## config.mk

```make
export PLATFORM = ihp-sg13g2
export DESIGN_NAME = truth_table_sweeper_flat
export DESIGN_NICKNAME = d
export VERILOG_FILES = /design/src/rtl/truth_table_sweeper_if.sv /design/src/rtl/truth_table_sweeper.sv /design/src/flat_wrapper.sv
export SDC_FILE = /design/constraint.sdc
export NUM_CORES = 1
export LEC_CHECK = 0
export BUFFER_PORTS_ARGS = -buffer_cell sg13g2_buf_2
export CORE_ASPECT_RATIO = 0.9
export CORE_MARGIN = 30
export CORE_UTILIZATION = 55
export CTS_CLUSTER_SIZE = 7
export DETAILED_ROUTE_END_ITERATION = 7
export HOLD_SLACK_MARGIN = 0.15
export PLACE_DENSITY = 0.78
export SETUP_SLACK_MARGIN = 0.02
export SLEW_MARGIN = 20
export SYNTH_ARGS = -nofsm -noshare
export SYNTH_HDL_FRONTEND = slang
export SYNTH_SLANG_ARGS = --single-unit
```

## constraint.sdc

```tcl
create_clock -name clk -period 1.86 [get_ports clk]
set_clock_uncertainty 0.2 [all_clocks]
set_input_delay 0.186 -clock clk [delete_from_list [all_inputs] [get_ports clk]]
set_output_delay 0.186 -clock clk [all_outputs]
set_load 0.01 [all_outputs]
```

## src/rtl/truth_table_sweeper_if.sv

```systemverilog
// Host/gate-side signal bundle for truth_table_sweeper.
// The sweeper takes the slave view; the host controller and DUT gate together form the master.
interface truth_table_sweeper_if;
  logic       start;
  logic       abort;
  logic       dut_out;
  logic       in1;
  logic       in2;
  logic       in3;
  logic       busy;
  logic       done;
  logic [7:0] table_bits;
  logic [7:0] mismatch;
  logic       pass;
  logic [7:0] pass_count;

  modport master (
    output start, abort, dut_out,
    input  in1, in2, in3, busy, done, table_bits, mismatch, pass, pass_count
  );

  modport slave (
    input  start, abort, dut_out,
    output in1, in2, in3, busy, done, table_bits, mismatch, pass, pass_count
  );
endinterface

```

## src/rtl/truth_table_sweeper.sv

```systemverilog
// Steps a 3-input gate through rows 000..111, holds each row SETTLE_CYCLES cycles,
// samples the gate output, and grades the 8-bit truth table against EXPECTED.
module truth_table_sweeper #(
  parameter int         SETTLE_CYCLES = 16,
  parameter int         CNT_W         = 16,
  parameter logic [7:0] EXPECTED      = 8'hCC
) (
  input logic                  clk,
  input logic                  rst,
  truth_table_sweeper_if.slave bus
);
  typedef enum logic [1:0] {IDLE, SETTLE, SAMPLE, DONE} state_t;

  localparam logic [CNT_W-1:0] CNT_LD = CNT_W'(SETTLE_CYCLES - 1);

  state_t           state, state_n;
  logic [2:0]       row, row_n;
  logic [2:0]       stim, stim_n;
  logic [CNT_W-1:0] cnt, cnt_n;
  logic [7:0]       tbl, tbl_n;
  logic [7:0]       mm, mm_n;
  logic [7:0]       pcnt, pcnt_n;
  logic             pass_q, pass_n;

  always_ff @(posedge clk) begin
    if (rst) begin
      state  <= IDLE;
      row    <= '0;
      stim   <= '0;
      cnt    <= '0;
      tbl    <= '0;
      mm     <= '0;
      pcnt   <= '0;
      pass_q <= 1'b0;
    end else begin
      state  <= state_n;
      row    <= row_n;
      stim   <= stim_n;
      cnt    <= cnt_n;
      tbl    <= tbl_n;
      mm     <= mm_n;
      pcnt   <= pcnt_n;
      pass_q <= pass_n;
    end
  end

  always_comb begin
    state_n = state;
    row_n   = row;
    cnt_n   = cnt;
    tbl_n   = tbl;
    mm_n    = mm;
    pcnt_n  = pcnt;
    pass_n  = pass_q;
    case (state)
      IDLE: begin
        if (bus.start && !bus.abort) begin
          tbl_n   = '0;
          mm_n    = '0;
          pass_n  = 1'b0;
          row_n   = '0;
          cnt_n   = CNT_LD;
          state_n = SETTLE;
        end
      end
      SETTLE: begin
        if (bus.abort)        state_n = IDLE;
        else if (cnt == '0)   state_n = SAMPLE;
        else                  cnt_n   = cnt - 1'b1;
      end
      SAMPLE: begin
        // Capture happens even when abort lands on this cycle.
        tbl_n[3'd7 - row] = bus.dut_out;
        if (bus.abort) begin
          state_n = IDLE;
        end else if (row == 3'd7) begin
          state_n = DONE;
          mm_n    = tbl_n ^ EXPECTED;
          pass_n  = (tbl_n == EXPECTED);
          if (tbl_n == EXPECTED && pcnt != 8'hFF) pcnt_n = pcnt + 8'd1;
        end else begin
          row_n   = row + 3'd1;
          cnt_n   = CNT_LD;
          state_n = SETTLE;
        end
      end
      DONE:    state_n = IDLE;
      default: state_n = IDLE;
    endcase
    // Stimulus is registered from the next-state so it lines up with SETTLE/SAMPLE.
    stim_n = (state_n == SETTLE || state_n == SAMPLE) ? row_n : 3'b000;
  end

  assign bus.in1        = stim[2];
  assign bus.in2        = stim[1];
  assign bus.in3        = stim[0];
  assign bus.busy       = (state == SETTLE) || (state == SAMPLE);
  assign bus.done       = (state == DONE);
  assign bus.table_bits = tbl;
  assign bus.mismatch   = mm;
  assign bus.pass       = pass_q;
  assign bus.pass_count = pcnt;
endmodule
```

## src/flat_wrapper.sv

```systemverilog
// flat-port wrapper written by rule: the top's interface ports become plain ports
module truth_table_sweeper_flat 
#(
  parameter int         SETTLE_CYCLES = 16,
  parameter int         CNT_W         = 16,
  parameter logic [7:0] EXPECTED      = 8'hCC
)
  (clk, rst, bus_start, bus_abort, bus_dut_out, bus_in1, bus_in2, bus_in3, bus_busy, bus_done, bus_table_bits, bus_mismatch, bus_pass, bus_pass_count);
  truth_table_sweeper_if bus_i ();
  input logic clk;
  input logic rst;
  input wire logic [$bits(bus_i.start)-1:0] bus_start;
  input wire logic [$bits(bus_i.abort)-1:0] bus_abort;
  input wire logic [$bits(bus_i.dut_out)-1:0] bus_dut_out;
  output wire logic [$bits(bus_i.in1)-1:0] bus_in1;
  output wire logic [$bits(bus_i.in2)-1:0] bus_in2;
  output wire logic [$bits(bus_i.in3)-1:0] bus_in3;
  output wire logic [$bits(bus_i.busy)-1:0] bus_busy;
  output wire logic [$bits(bus_i.done)-1:0] bus_done;
  output wire logic [$bits(bus_i.table_bits)-1:0] bus_table_bits;
  output wire logic [$bits(bus_i.mismatch)-1:0] bus_mismatch;
  output wire logic [$bits(bus_i.pass)-1:0] bus_pass;
  output wire logic [$bits(bus_i.pass_count)-1:0] bus_pass_count;
  assign bus_i.start = bus_start;
  assign bus_i.abort = bus_abort;
  assign bus_i.dut_out = bus_dut_out;
  assign bus_in1 = bus_i.in1;
  assign bus_in2 = bus_i.in2;
  assign bus_in3 = bus_i.in3;
  assign bus_busy = bus_i.busy;
  assign bus_done = bus_i.done;
  assign bus_table_bits = bus_i.table_bits;
  assign bus_mismatch = bus_i.mismatch;
  assign bus_pass = bus_i.pass;
  assign bus_pass_count = bus_i.pass_count;
  truth_table_sweeper #(.SETTLE_CYCLES(SETTLE_CYCLES), .CNT_W(CNT_W), .EXPECTED(EXPECTED)) u_core (.clk(clk), .rst(rst), .bus(bus_i));
endmodule
```

# Yosys cells after proc, flatten, opt, wreduce, memory -nomap -nowiden
# Cells that the tools add are included.
[word_totals]
out_inout_bits = 30
regBits = 49
[classes]
n_addsub = 4
n_lt_le_gt_ge = 2
n_eq_ne = 14
mux = 28
reduce_logical = 15
n_bitwise = 3
[op_table]
columns = ["op", "n"]
rows = [
  ["2-to-1 mux 16 bit", 5],
  ["one-hot mux 16 bit (3 select lines)", 1],
  ["one-hot mux 8 bit (2 select lines)", 2],
  ["2-to-1 mux 8 bit", 3],
  ["logical NOT 16 bit", 1],
  ["subtractor 16 x 1 -> 16 bit (second input constant)", 1],
  ["2-to-1 mux 2 bit", 5],
  ["2-to-1 mux 3 bit", 3],
  ["adder 8 x 1 -> 8 bit (second input constant)", 1],
  ["bitwise mux 8 bit", 1],
  ["== test 8 bit (second input constant)", 1],
  ["!= test 2 bit (second input constant)", 4],
  ["!= test 8 bit (second input constant)", 1],
  ["one-hot mux 2 bit (4 select lines)", 1],
  ["AND reduction 4 bit", 2],
  ["== test 2 bit (second input constant)", 3],
  ["one-hot mux 3 bit (2 select lines)", 1],
  ["AND reduction 6 bit", 1],
  ["== test 2 x 1 -> 1 bit (second input constant)", 2],
  ["less-than comparator 3 x 4 -> 1 bit (second input constant)", 1],
  ["2-to-1 mux 1 bit", 4],
  ["!= test 2 x 1 -> 1 bit (second input constant)", 2],
  ["inverter 4 bit", 1],
  ["adder 3 x 1 -> 3 bit (second input constant)", 1],
  ["other kinds (14)", 18],
]

# Logic depth before layout (Yosys ltp)
# Gate-level depths: netlist (run 1).
[logic_depth]
depth_word = 10
ltp_mapped = 9
mapped_depth_nobuf = 6

# Least setup slack after synthesis (run 1)
# OpenSTA, ideal clock, no wires.
[synth_path]
kind = "register to register"
start = "register u_core.state[0]"
end = "register u_core.pcnt[4] (netlist: u_core.bus.pass_count[4])"
setup_ns = 0.126
setup_slack_ns = 0.403
synth_period_minus_slack_ns = 1.457
path_stages_with_launch = 9
arrival_ns = 1.131
cell_sequence = "dfrbpq_1 -> buf_8 -> nand2b_2 -> or4_1 -> a221oi_1 -> nand4_1 -> buf_4 -> or3_1 -> a21oi_1"
[synth_between]
elab_chain_len = 2
[synth_rtl]
columns = ["element", "line", "source"]
rows = [
  ["start: declaration", "truth_table_sweeper.sv:16", "state_t state, state_n;"],
  ["start signal: assignment", "truth_table_sweeper.sv:36", "state <= state_n;"],
  ["== test 2 bit", "truth_table_sweeper.sv:55", "case (state)"],
  ["AND reduction 4 bit (no line)", "n/a", ""],
  ["end signal: assignment", "truth_table_sweeper.sv:42", "pcnt <= pcnt_n;"],
  ["end: declaration", "truth_table_sweeper.sv:22", "logic [7:0] pcnt, pcnt_n;"],
]
# No other way between the ends.
# A chain may end at the register's enable or synchronous reset.

# Worst setup path in the final report (run 1)
[layout_path]
start = "input port bus_dut_out"
end = "register u_core.pcnt[1] (netlist: u_core.bus.pass_count[1])"
[layout_between]
elab_chain_len = 4
[layout_rtl]
columns = ["element", "line", "source"]
rows = [
  ["start: declaration", "flat_wrapper.sv:14", "input wire logic [$bits(bus_i.dut_out)-1:0] bus_dut_out;"],
  ["bitwise mux 8 bit", "truth_table_sweeper.sv:73", "tbl_n[3'd7 - row] = bus.dut_out;"],
  ["== test 8 bit", "truth_table_sweeper.sv:80", "if (tbl_n == EXPECTED && pcnt != 8'hFF) pcnt_n = pcnt + 8'd1;"],
  ["logical AND 1 bit", "truth_table_sweeper.sv:80", ""],
  ["AND reduction 4 bit (no line)", "n/a", ""],
]
# No other way between the ends.

==> results of run 1 <==
-- cells by family after synthesis --
group	share of synthesized area
and+or+nand+nor	0.2677
AOI/OAI and AO/OA	0.1662
DFF	0.4773
buffers and inverters	0.05629
muxes	0.02526
xor gates and xnor gates	0.005773
other	0.001443
-- worst paths after layout --
kind / start / endpoint / slack, ns / cells after the start
setup / recovery: bus_dut_out / u_core.bus.pass_count[1] / 0.05 / 10
hold / removal: u_core.bus.table_bits[7] / u_core.bus.table_bits[7] / 0.15 / 2
setup reg to reg: u_core.row[2] / u_core.bus.pass_count[1] / 0.12 / 8
hold reg to reg: u_core.bus.table_bits[7] / u_core.bus.table_bits[7] / 0.15 / 2
-- sequential cells by signal, summed over array words and instances, names as in the netlist --
signal	cells
u_core.row	3
u_core.stim	3
u_core.bus.mismatch	8
u_core.state	2
u_core.bus.pass	1
u_core.bus.table_bits	8
u_core.cnt	16
u_core.bus.pass_count	8
-- per-layer routing --
| metal | part of all wire | routed length (um) |
|---|---|---|
| Metal4 | 0.025 | 253 |
| Metal5 | 0 | 0 |
| Metal3 | 0.45 | 4591 |
| Metal2 | 0.53 | 5397 |
-- area by class of cell --
type                       count  area, um2
inverter                      16      87.09
clock buffer                   9      130.6
fill                         423       2451
tie                           49      355.6
sequential                    49       2402
clock inverter                 7      38.10
timing repair buffer          85      916.3
multi-input combinational    243       2341
-- where the power goes --
group	internal, mW	total, mW	switching, mW
clock network	0.190	0.428	0.238
logic	0.0532	0.148	0.0943
registers	1.43	1.44	0.00822
total	1.68	2.02	0.340
-- cells in the final DEF, fill, tap and decap left out, drive strengths merged --
master and instances:
a21o 2, a21oi 28, a221oi 2, a22oi 21, and2 11, and3 4, and4 3, buf 72
dfrbpq 49, dlygate4sd3 22, inv 23, mux2 7, nand2 18, nand2b 5, nand3 8, nand3b 3
nand4 6, nor2 47, nor2b 11, nor3 14, nor4 4, o21ai 33, or2 4, or3 8
or4 2, tiehi 49, xnor2 2
-- worst register-to-register path, delay by kind of cell (launching register included) --
family | cells | stage delay [ns]
buf+inv | 2 | 0.28
flops | 1 | 0.24
compound gates | 2 | 0.17
simple gates | 4 | 0.73
-- through the flow --
stage | worst slack [ns] | area [um2] | setup TNS [ns] | total power, mW
2_1_floorplan | 0.4030 | 5378 | 0 | 1.563
3_3_place_gp | 0.1780 | 5730 | 0 | 1.595
3_5_place_dp | 0.08079 | 5730 | 0 | 1.598
4_1_cts | 0.04508 | 6258 | 0 | 2.028
5_1_grt | -0.03252 | 6271 | -0.07042 | 2.086
6_report | 0.05230 | 6271 | 0 | 2.018
-- repair_timing --
item	CTS	global route
setup buffers	0	1
hold buffers	22	0
endpoints found under the setup margin	0	6
endpoints found under the hold margin	32	0
gates resized for setup	0	3
==> out/results.ini, run 1 <==
[flow_run]
cap_violations = 0

[worst_setup_path]
critical-path-top-delay-family = buffers and inverters
arrival_ns = 1.72
critical_path.most_common_cell = buf_2
cpPeakStageDelay_ns = 0.35
worstSetupEndpointType = flop
critPathLaunchType = input pin
critPathRequiredTime_ns = 1.77
worst-setup-path-type = input pin to flop
cp_num_buf_inv = 4
crit_chain = dlygate4sd3_1 -> buf_2 -> buf_1 -> nand2_1 -> mux2_1 -> o21ai_1 -> nand4_1 -> buf_2 -> or3_2 -> a21oi_1
crit_slowest_cell = dlygate4sd3_1
path_max_fanout = 8

[clock_tree]
cts_buffers = 9
htree_levels = 3
clock-sinks = 49
cts_max_path_buffers = 2
cts_tree = built
path_clk_slew_ns = 0.05
clk_latency_ns = 0.24
cts_root_buffer = buf_4

[final_layout]
diodes = 0
final_util = 0.7190
drive_gt1_frac = 0.1201
finalNetCount = 458
stdcell_count = 458
syn_to_final_growth_pct = 24.68

[yosys]
synth-seq-cells = 49
synth_area_per_cell_um2 = 15.29
synth_common_cells = 49 x dfrbpq_1, 47 x nor2_1, 33 x o21ai_1, 28 x a21oi_1, 21 x a22oi_1
yosys-top-cells-area = dfrbpq_1 48%, nor2_1 6.8%, o21ai_1 6.0%
ys_types = 33
synth_top_area_frac = 0.4773
yosysMostFrequentCell = dfrbpq_1
ys.warnings.count = 1
syn_area_um2 = 5030
ys_seq_area_frac = 0.4773
postSynthCellCount = 329
synth_flop_cell = dfrbpq_1
synth_area_leader_cell = dfrbpq_1

[routing]
routed_wl_mm = 10.24
first_iter_violations = 159
drt_pass1_iterations = 4
vias = 2636
postRouteAntennaNets = 0
drc_errors = 0
via_per_inst = 5.755
wire_per_inst_um = 22.36

[floorplan]
tapCellCount = 0
core_um2 = 8722
num_rows = 23
start_util = 0.5767
die-area_um2 = 24240
die_w_um = 160.8
die_y_um = 150.7
ios = 35

[timing]
hold_viol = 0
hold_slack_ns = 0.1477
drv_fanout = 0
finalMaxSlewViolations = 0
finalCritPeriodShare = 0.9719
rsz0062_at_grt = true
final-setup-viol-count = 0
relSlewSlack = 0.8626
worstMarginPinSlew_ns = 0.3446
clock.fmax_ghz = 0.5532
fin_crit_ns = 1.808

[global_route]
busiest_layer = Metal2
use_metal4 = 0
grt_util_metal3 = 0.09581
grt.total_usage = 0.05872
antenna_found_initial = 0
grt_pass1_vias = 2647
grt_max_degree = 9
metal2_usage = 0.1453
grt-ovfl-total = 0
grt_pass1_wl_mm = 16.26

[power_and_ir_drop]
vdd_drop_max_uv = 2815
leakagePower_nw = 183.2
cellPowerDensity_nw_per_um2 = 321.8

[worst_hold_path]
hp-class = flop to flop

[placed_design]
place_congestion = 0.4983
dp_hpwl_mm = 7.783
portBuffers = 34
dp_cells = 419

[run_status]
status = completed

Power figures use the tool's default switching activity.
==> inputs of run 2 (changes only) <==
- CTS_BUF_LIST: default -> sg13g2_buf_4
- HOLD_SLACK_MARGIN: 0.15 -> default
==> run 2 against run 1 <==
  * Critical path type is now flop to flop
  * Cell count is 4.1% lower
  * Die area unchanged
  * Non-clock buffer count fell by 19
  * First-iteration DRC count increased by 7.5%
  * Largest cell class unchanged
  * Count of clock-buffer cells in the layout is the same
  * Global-route usage shrank 0.32 points
==> out/results.ini, run 2 (synthesis results as in run 1) <==
[final_layout]
final_common_cell = tiehi  ; unchanged
post-route-cell-area_um2 = 5946  ; was 6271 um2
largest_register_ffs = 16  ; unchanged
n_fill_cell = 457  ; was 423
drive_gt1_frac = 0.1230  ; was 0.1201
finalNetCount = 439  ; was 458
final_cell_mix = 49 x tiehi, 48 x dfrbpq_1, 47 x nor2_1  ; unchanged
syn_to_final_growth_pct = 18.22  ; was 24.68%
diodes = 0  ; unchanged
top_register = u_core.cnt  ; unchanged

[clock_tree]
cts_max_path_buffers = 2  ; unchanged
cts_root_buffer = buf_4  ; unchanged
clock-sinks = 49  ; unchanged
htree_levels = 3  ; unchanged
path_clk_slew_ns = 0.05  ; about the same
cts_tree = built  ; unchanged
cts_buffers = 9  ; unchanged
clk_latency_ns = 0.24  ; about the same

[timing]
clock.fmax_ghz = 0.5729  ; was 0.5532 GHz
fin_setup_tns_ns = 0  ; unchanged
rsz0062_at_grt = false  ; was true
relSlewSlack = 0.8501  ; was 0.8626
final-setup-viol-count = 0  ; unchanged
drv_fanout = 0  ; unchanged
hold_viol = 0  ; unchanged
fin_crit_ns = 1.745  ; was 1.808 ns
worstMarginPinSlew_ns = 0.3760  ; was 0.3446 ns
finalMaxSlewViolations = 0  ; unchanged
finalCritPeriodShare = 0.9384  ; was 0.9719

[routing]
first_iter_violations = 171  ; was 159
wl_metal2_mm = 5.140  ; was 5.397 mm
wire_per_inst_um = 22.34  ; was 22.36 um
via_per_inst = 5.888  ; was 5.755
routed_wl_mm = 9.807  ; was 10.24 mm
highest_layer = Metal4  ; unchanged
postRouteAntennaNets = 0  ; unchanged
wl_metal3_mm = 4.410  ; was 4.591 mm
wl_metal4_um = 256  ; was 253 um
drc_errors = 0  ; unchanged
vias = 2585  ; was 2636
drt_pass1_iterations = 4  ; unchanged

[power_and_ir_drop]
power_frac_seq = 0.719  ; was 0.715
p_comb_frac = 0.070  ; was 0.073
p_int_mw = 1.672  ; was 1.677 mW
power.clock.fraction = 0.211  ; was 0.212
leakagePower_nw = 194.2  ; was 183.2 nW
power.net_switching_mw = 0.3353  ; was 0.3404 mW
vdd_drop_max_uv = 2814  ; was 2815 uV
cellPowerDensity_nw_per_um2 = 337.6  ; was 321.8 nW/um2
swShare = 0.1670  ; was 0.1687
fin_total_pwr_mw = 2.007  ; was 2.018 mW

[placed_design]
place_congestion = 0.4983  ; unchanged
portBuffers = 34  ; unchanged
place_area_um2 = 5730  ; unchanged
dp_hpwl_mm = 7.783  ; unchanged

[floorplan]
die_w_um = 160.8  ; unchanged
die_y_um = 150.7  ; unchanged
core_um2 = 8722  ; unchanged
die-area_um2 = 24240  ; unchanged
start_util = 0.5767  ; unchanged
tapCellCount = 0  ; unchanged
num_rows = 23  ; unchanged
ios = 35  ; unchanged

[worst_setup_path]
critPathRequiredTime_ns = 1.77  ; about the same
worst-setup-path-type = flop to flop  ; was input pin to flop
path_max_fanout = 8  ; unchanged
critPathLaunchType = flop  ; was input pin
worstSetupEndpointType = flop  ; unchanged
arrival_ns = 1.65  ; was 1.72 ns

[global_route]
grt-ovfl-total = 0  ; unchanged
grt.total_usage = 0.05552  ; was 0.05872
grt_max_degree = 9  ; unchanged
grt_pass1_wl_mm = 15.36  ; was 16.26 mm
antenna_found_initial = 0  ; unchanged
grt_pass1_vias = 2523  ; was 2647

[flow_run]
cap_violations = 0  ; unchanged

[run_status]
status = completed  ; unchanged

[worst_hold_path]
hp-class = input pin to flop  ; was flop to flop

-- run 2: cell count changes in the layout (fill, tap and decap cells not counted), sizes merged --
cell | previous run | this run
dlygate4sd3 | 22 | 1
buf | 72 | 74
-- run 2: worst paths after layout --
check / startpoint / end / slack, ns / cells past startpoint
hold reg to reg: u_core.cnt[15] / u_core.cnt[15] / 0.10 / 1
setup / recovery: u_core.row[2] / u_core.bus.pass_count[1] / 0.11 / 8
hold / removal: bus_start / u_core.state[0] / 0.05 / 5
setup reg to reg: u_core.row[2] / u_core.bus.pass_count[1] / 0.11 / 8
-- run 2: metrics by stage --
stage	instances	hold WS, ns	util	worst slack, ns
6_report	439	0.05405	0.6817	0.1146
5_1_grt	439	0.04500	0.6817	0.01100
4_1_cts	436	0.03608	0.6782	0.05877
3_5_place_dp	419	0.07876	0.6570	0.08079
3_3_place_gp	419	0.07306	0.6570	0.1780
2_1_floorplan	377	0.05969	-	0.4030
-- run 2: final cells by class --
| type | count | area (um2) | share of cell area |
|---|---|---|---|
| timing repair buffer | 66 | 586.1 | 0.09857 |
| sequential | 49 | 2402 | 0.4040 |
| clock buffer | 9 | 130.6 | 0.02197 |
| clock inverter | 7 | 38.10 | 0.006408 |
| tie | 49 | 355.6 | 0.05981 |
| inverter | 16 | 87.09 | 0.01465 |
| multi-input combinational | 243 | 2346 | 0.3946 |
-- run 2: timing repair --
| item | in CTS | in global routing |
|---|---|---|
| hold buffers | 1 | 0 |
| hold endpoints to repair | 2 | 0 |
| gates resized for setup | 0 | 2 |
| setup buffers | 0 | 3 |
| setup endpoints to repair | 0 | 5 |
-- run 2: routing by layer --
layer / GRT usage / vias up
Metal2: 0.1352 / 1149
Metal3: 0.09224 / 76
Metal1: - / 1360
Metal4: 0 / 0
Metal5: 0 / -
-- run 2: worst max-delay path: stages, from the launching register on --
cell and delay, ns:
dfrbpq_1 0.24, buf_2 0.13, nor2_1 0.11, mux2_1 0.18
o21ai_1 0.16, nand4_1 0.17, buf_1 0.17, or3_2 0.19
a21oi_1 0.07
-- run 2: power groups by stage --
stage | clock (mW) | sequential, mW | combinational (mW)
floorplan | 0 | 1.46 | 0.102
global placement | 0 | 1.46 | 0.132
detailed placement | 0 | 1.46 | 0.135
CTS | 0.443 | 1.44 | 0.137
global route | 0.479 | 1.44 | 0.156
finish | 0.423 | 1.44 | 0.141
==> inputs of run 3 (changes only) <==
- CORE_UTILIZATION: 55 -> 60
- PLACE_DENSITY: 0.78 -> 0.84
==> run 3 against run 2 <==
  * Clock power grew 2%
  * Combinational power barely moved
  * Non-clock buffer count down 6
  * Maximum frequency rose by 3.6%
  * Die area decreased by 5.2%
  * Register-to-register slack better by 0.06 ns
==> out/results.ini, run 3 (synthesis results as in run 1) <==
[global_route]
grt_util_metal3 = 0.09539  ; was 0.09224
use_metal4 = 0.0009762  ; was 0
antenna_found_initial = 0  ; unchanged
grt_pass1_vias = 2583  ; was 2523
grt_pass1_wl_mm = 15.59  ; was 15.36 mm
grt.total_usage = 0.05879  ; was 0.05552
metal2_usage = 0.1437  ; was 0.1352
busiest_layer = Metal2  ; unchanged
grt-ovfl-total = 0  ; unchanged
grt_max_degree = 9  ; unchanged

[routing]
first_iter_violations = 144  ; was 171
wire_per_inst_um = 22.53  ; was 22.34 um
routed_wl_mm = 9.755  ; was 9.807 mm
drt_pass1_iterations = 4  ; unchanged
vias = 2568  ; was 2585
drc_errors = 0  ; unchanged
postRouteAntennaNets = 0  ; unchanged
via_per_inst = 5.931  ; was 5.888

[worst_setup_path]
crit_slowest_cell = dfrbpq_1  ; unchanged
r2r_end = u_core.bus.pass_count[1]  ; unchanged
path_max_fanout = 7  ; was 8
worst-setup-path-type = flop to flop  ; unchanged
arrival_ns = 1.59  ; was 1.65 ns
cpPeakStageDelay_ns = 0.24  ; about the same
reg2reg_slack_ns = 0.18  ; was 0.11 ns
reg2reg_depth = 8  ; unchanged
cp-endpoint = u_core.bus.pass_count[1]  ; unchanged
cp-startpoint = u_core.row[1]  ; was u_core.row[2]
critPathLaunchType = flop  ; unchanged
worstSetupEndpointType = flop  ; unchanged
critPathRequiredTime_ns = 1.76  ; was 1.77 ns
crit_chain = buf_1 -> nor2b_1 -> a22oi_1 -> o21ai_1 -> nand4_1 -> buf_2 -> or3_2 -> a21oi_1  ; was buf_2 -> nor2_1 -> mux2_1 -> o21ai_1 -> nand4_1 -> buf_1 -> or3_2 -> a21oi_1
timing.rr.start = u_core.row[1]  ; was u_core.row[2]

[clock_tree]
cts_tree = built  ; unchanged
path_clk_slew_ns = 0.05  ; about the same
cts_root_buffer = buf_4  ; unchanged
clock-sinks = 49  ; unchanged
cts_max_path_buffers = 2  ; unchanged
cts_buffers = 9  ; unchanged
post-cts-setup-buffers = 0  ; unchanged
clk_latency_ns = 0.23  ; was 0.24 ns
htree_levels = 3  ; unchanged

[timing]
relSlewSlack = 0.8745  ; was 0.8501
finalMaxSlewViolations = 0  ; unchanged
final-setup-viol-count = 0  ; unchanged
finalCritPeriodShare = 0.9054  ; was 0.9384
fin_crit_ns = 1.684  ; was 1.745 ns
fin_setup_tns_ns = 0  ; unchanged
hold_slack_ns = 0.05910  ; was 0.05405 ns
worstMarginPinSlew_ns = 0.3146  ; was 0.3760 ns
rsz0062_at_grt = false  ; unchanged
clock.fmax_ghz = 0.5938  ; was 0.5729 GHz
hold_viol = 0  ; unchanged
drv_fanout = 0  ; unchanged

[floorplan]
num_rows = 22  ; was 23
tapCellCount = 0  ; unchanged
die_w_um = 156.5  ; was 160.8 um
ios = 35  ; unchanged
start_util = 0.6300  ; was 0.5767
core_um2 = 7983  ; was 8722 um2
die_y_um = 146.9  ; was 150.7 um
die-area_um2 = 22980  ; was 24240 um2

[power_and_ir_drop]
power.net_switching_mw = 0.3420  ; was 0.3353 mW
p_comb_frac = 0.069  ; was 0.070
swShare = 0.1700  ; was 0.1670
power_frac_seq = 0.717  ; was 0.719
p_int_mw = 1.669  ; was 1.672 mW
vdd_drop_max_uv = 3024  ; was 2814 uV
leakagePower_nw = 154.3  ; was 194.2 nW
fin_total_pwr_mw = 2.011  ; was 2.007 mW
cellPowerDensity_nw_per_um2 = 343.3  ; was 337.6 nW/um2
power.clock.fraction = 0.214  ; was 0.211

[final_layout]
drive_gt1_frac = 0.1132  ; was 0.1230
finalNetCount = 433  ; was 439
syn_to_final_growth_pct = 16.49  ; was 18.22%
diodes = 0  ; unchanged
final_cell_mix = 49 x dfrbpq_1, 49 x tiehi, 47 x nor2_1  ; was 49 x tiehi, 48 x dfrbpq_1, 47 x nor2_1
n_fill_cell = 399  ; was 457
stdcell_count = 433  ; was 439
top_register = u_core.cnt  ; unchanged
largest_register_ffs = 16  ; unchanged
post-route-cell-area_um2 = 5859  ; was 5946 um2

[placed_design]
place_area_um2 = 5672  ; was 5730 um2
dp_hpwl_mm = 7.760  ; was 7.783 mm
portBuffers = 34  ; unchanged
dp_cells = 416  ; was 419
place_congestion = 0.4914  ; was 0.4983

[flow_run]
cap_violations = 0  ; unchanged

[worst_hold_path]
hp-class = input pin to flop  ; unchanged
min_from = bus_abort  ; was bus_start

[run_status]
status = completed  ; unchanged

[run 3: changes by cell type in the layout (fill, tap and decap cells not counted)]
cell,change
dfrbpq_2,-1
buf_2,-1
buf_8,-2
dfrbpq_1,+1
buf_1,-3
nor3_1,+1
nor3_2,-1
[run 3: final cells by class]
class / instances / area [um2] / area share
clock inverter: 7 / 38.10 / 0.006504
tie: 49 / 355.6 / 0.06070
timing repair buffer: 60 / 508.0 / 0.08671
sequential: 49 / 2400 / 0.4097
multi-input combinational: 243 / 2339 / 0.3992
inverter: 16 / 87.09 / 0.01487
clock buffer: 9 / 130.6 / 0.02230
[run 3: power groups by stage]
stage	combinational [mW]	sequential, mW	clock [mW]
final	0.138	1.44	0.430
after global routing	0.153	1.44	0.474
after CTS	0.134	1.44	0.439
after detailed placement	0.132	1.46	0
after global placement	0.129	1.46	0
after floorplan	0.102	1.46	0
[run 3: what timing repair did]
item / 4_1_cts / 5_1_grt
endpoints found under the setup margin: 0 / 1
gates resized for setup: 0 / 1
endpoints found under the hold margin: 2 / 0
hold buffers: 1 / 0
[run 3: through the flow]
stage,utilization,setup slack [ns]
floorplan,-,0.4030
global placement,0.7105,0.2488
detailed placement,0.7105,0.1431
CTS,0.7336,0.1529
global route,0.7339,0.03868
finish,0.7339,0.1759
[run 3: worst min path at each step]
stage | endpoint | slack (ns) | cells after the start
finish | u_core.state[0] | 0.06 | 3
global route | u_core.state[0] | 0.05 | 3
CTS | u_core.state[0] | 0.04 | 3
detailed placement | u_core.cnt[15] | 0.08 | 1
global placement | u_core.cnt[15] | 0.07 | 1
floorplan | u_core.cnt[15] | 0.06 | 1
[run 3: layer usage]
layer / up-vias / wire [um]
Metal4: 7 / 334
Metal1: 1343 / -
Metal5: - / 26
Metal3: 85 / 4340
Metal2: 1133 / 5053
[run 3: critical path, delay by kind of cell (launching register included)]
kind	cells	cell delay, ns
flip-flops	1	0.24
AO/OA/AOI/OAI	3	0.33
AND/OR/NAND/NOR	3	0.51
buffers and inverters	2	0.27
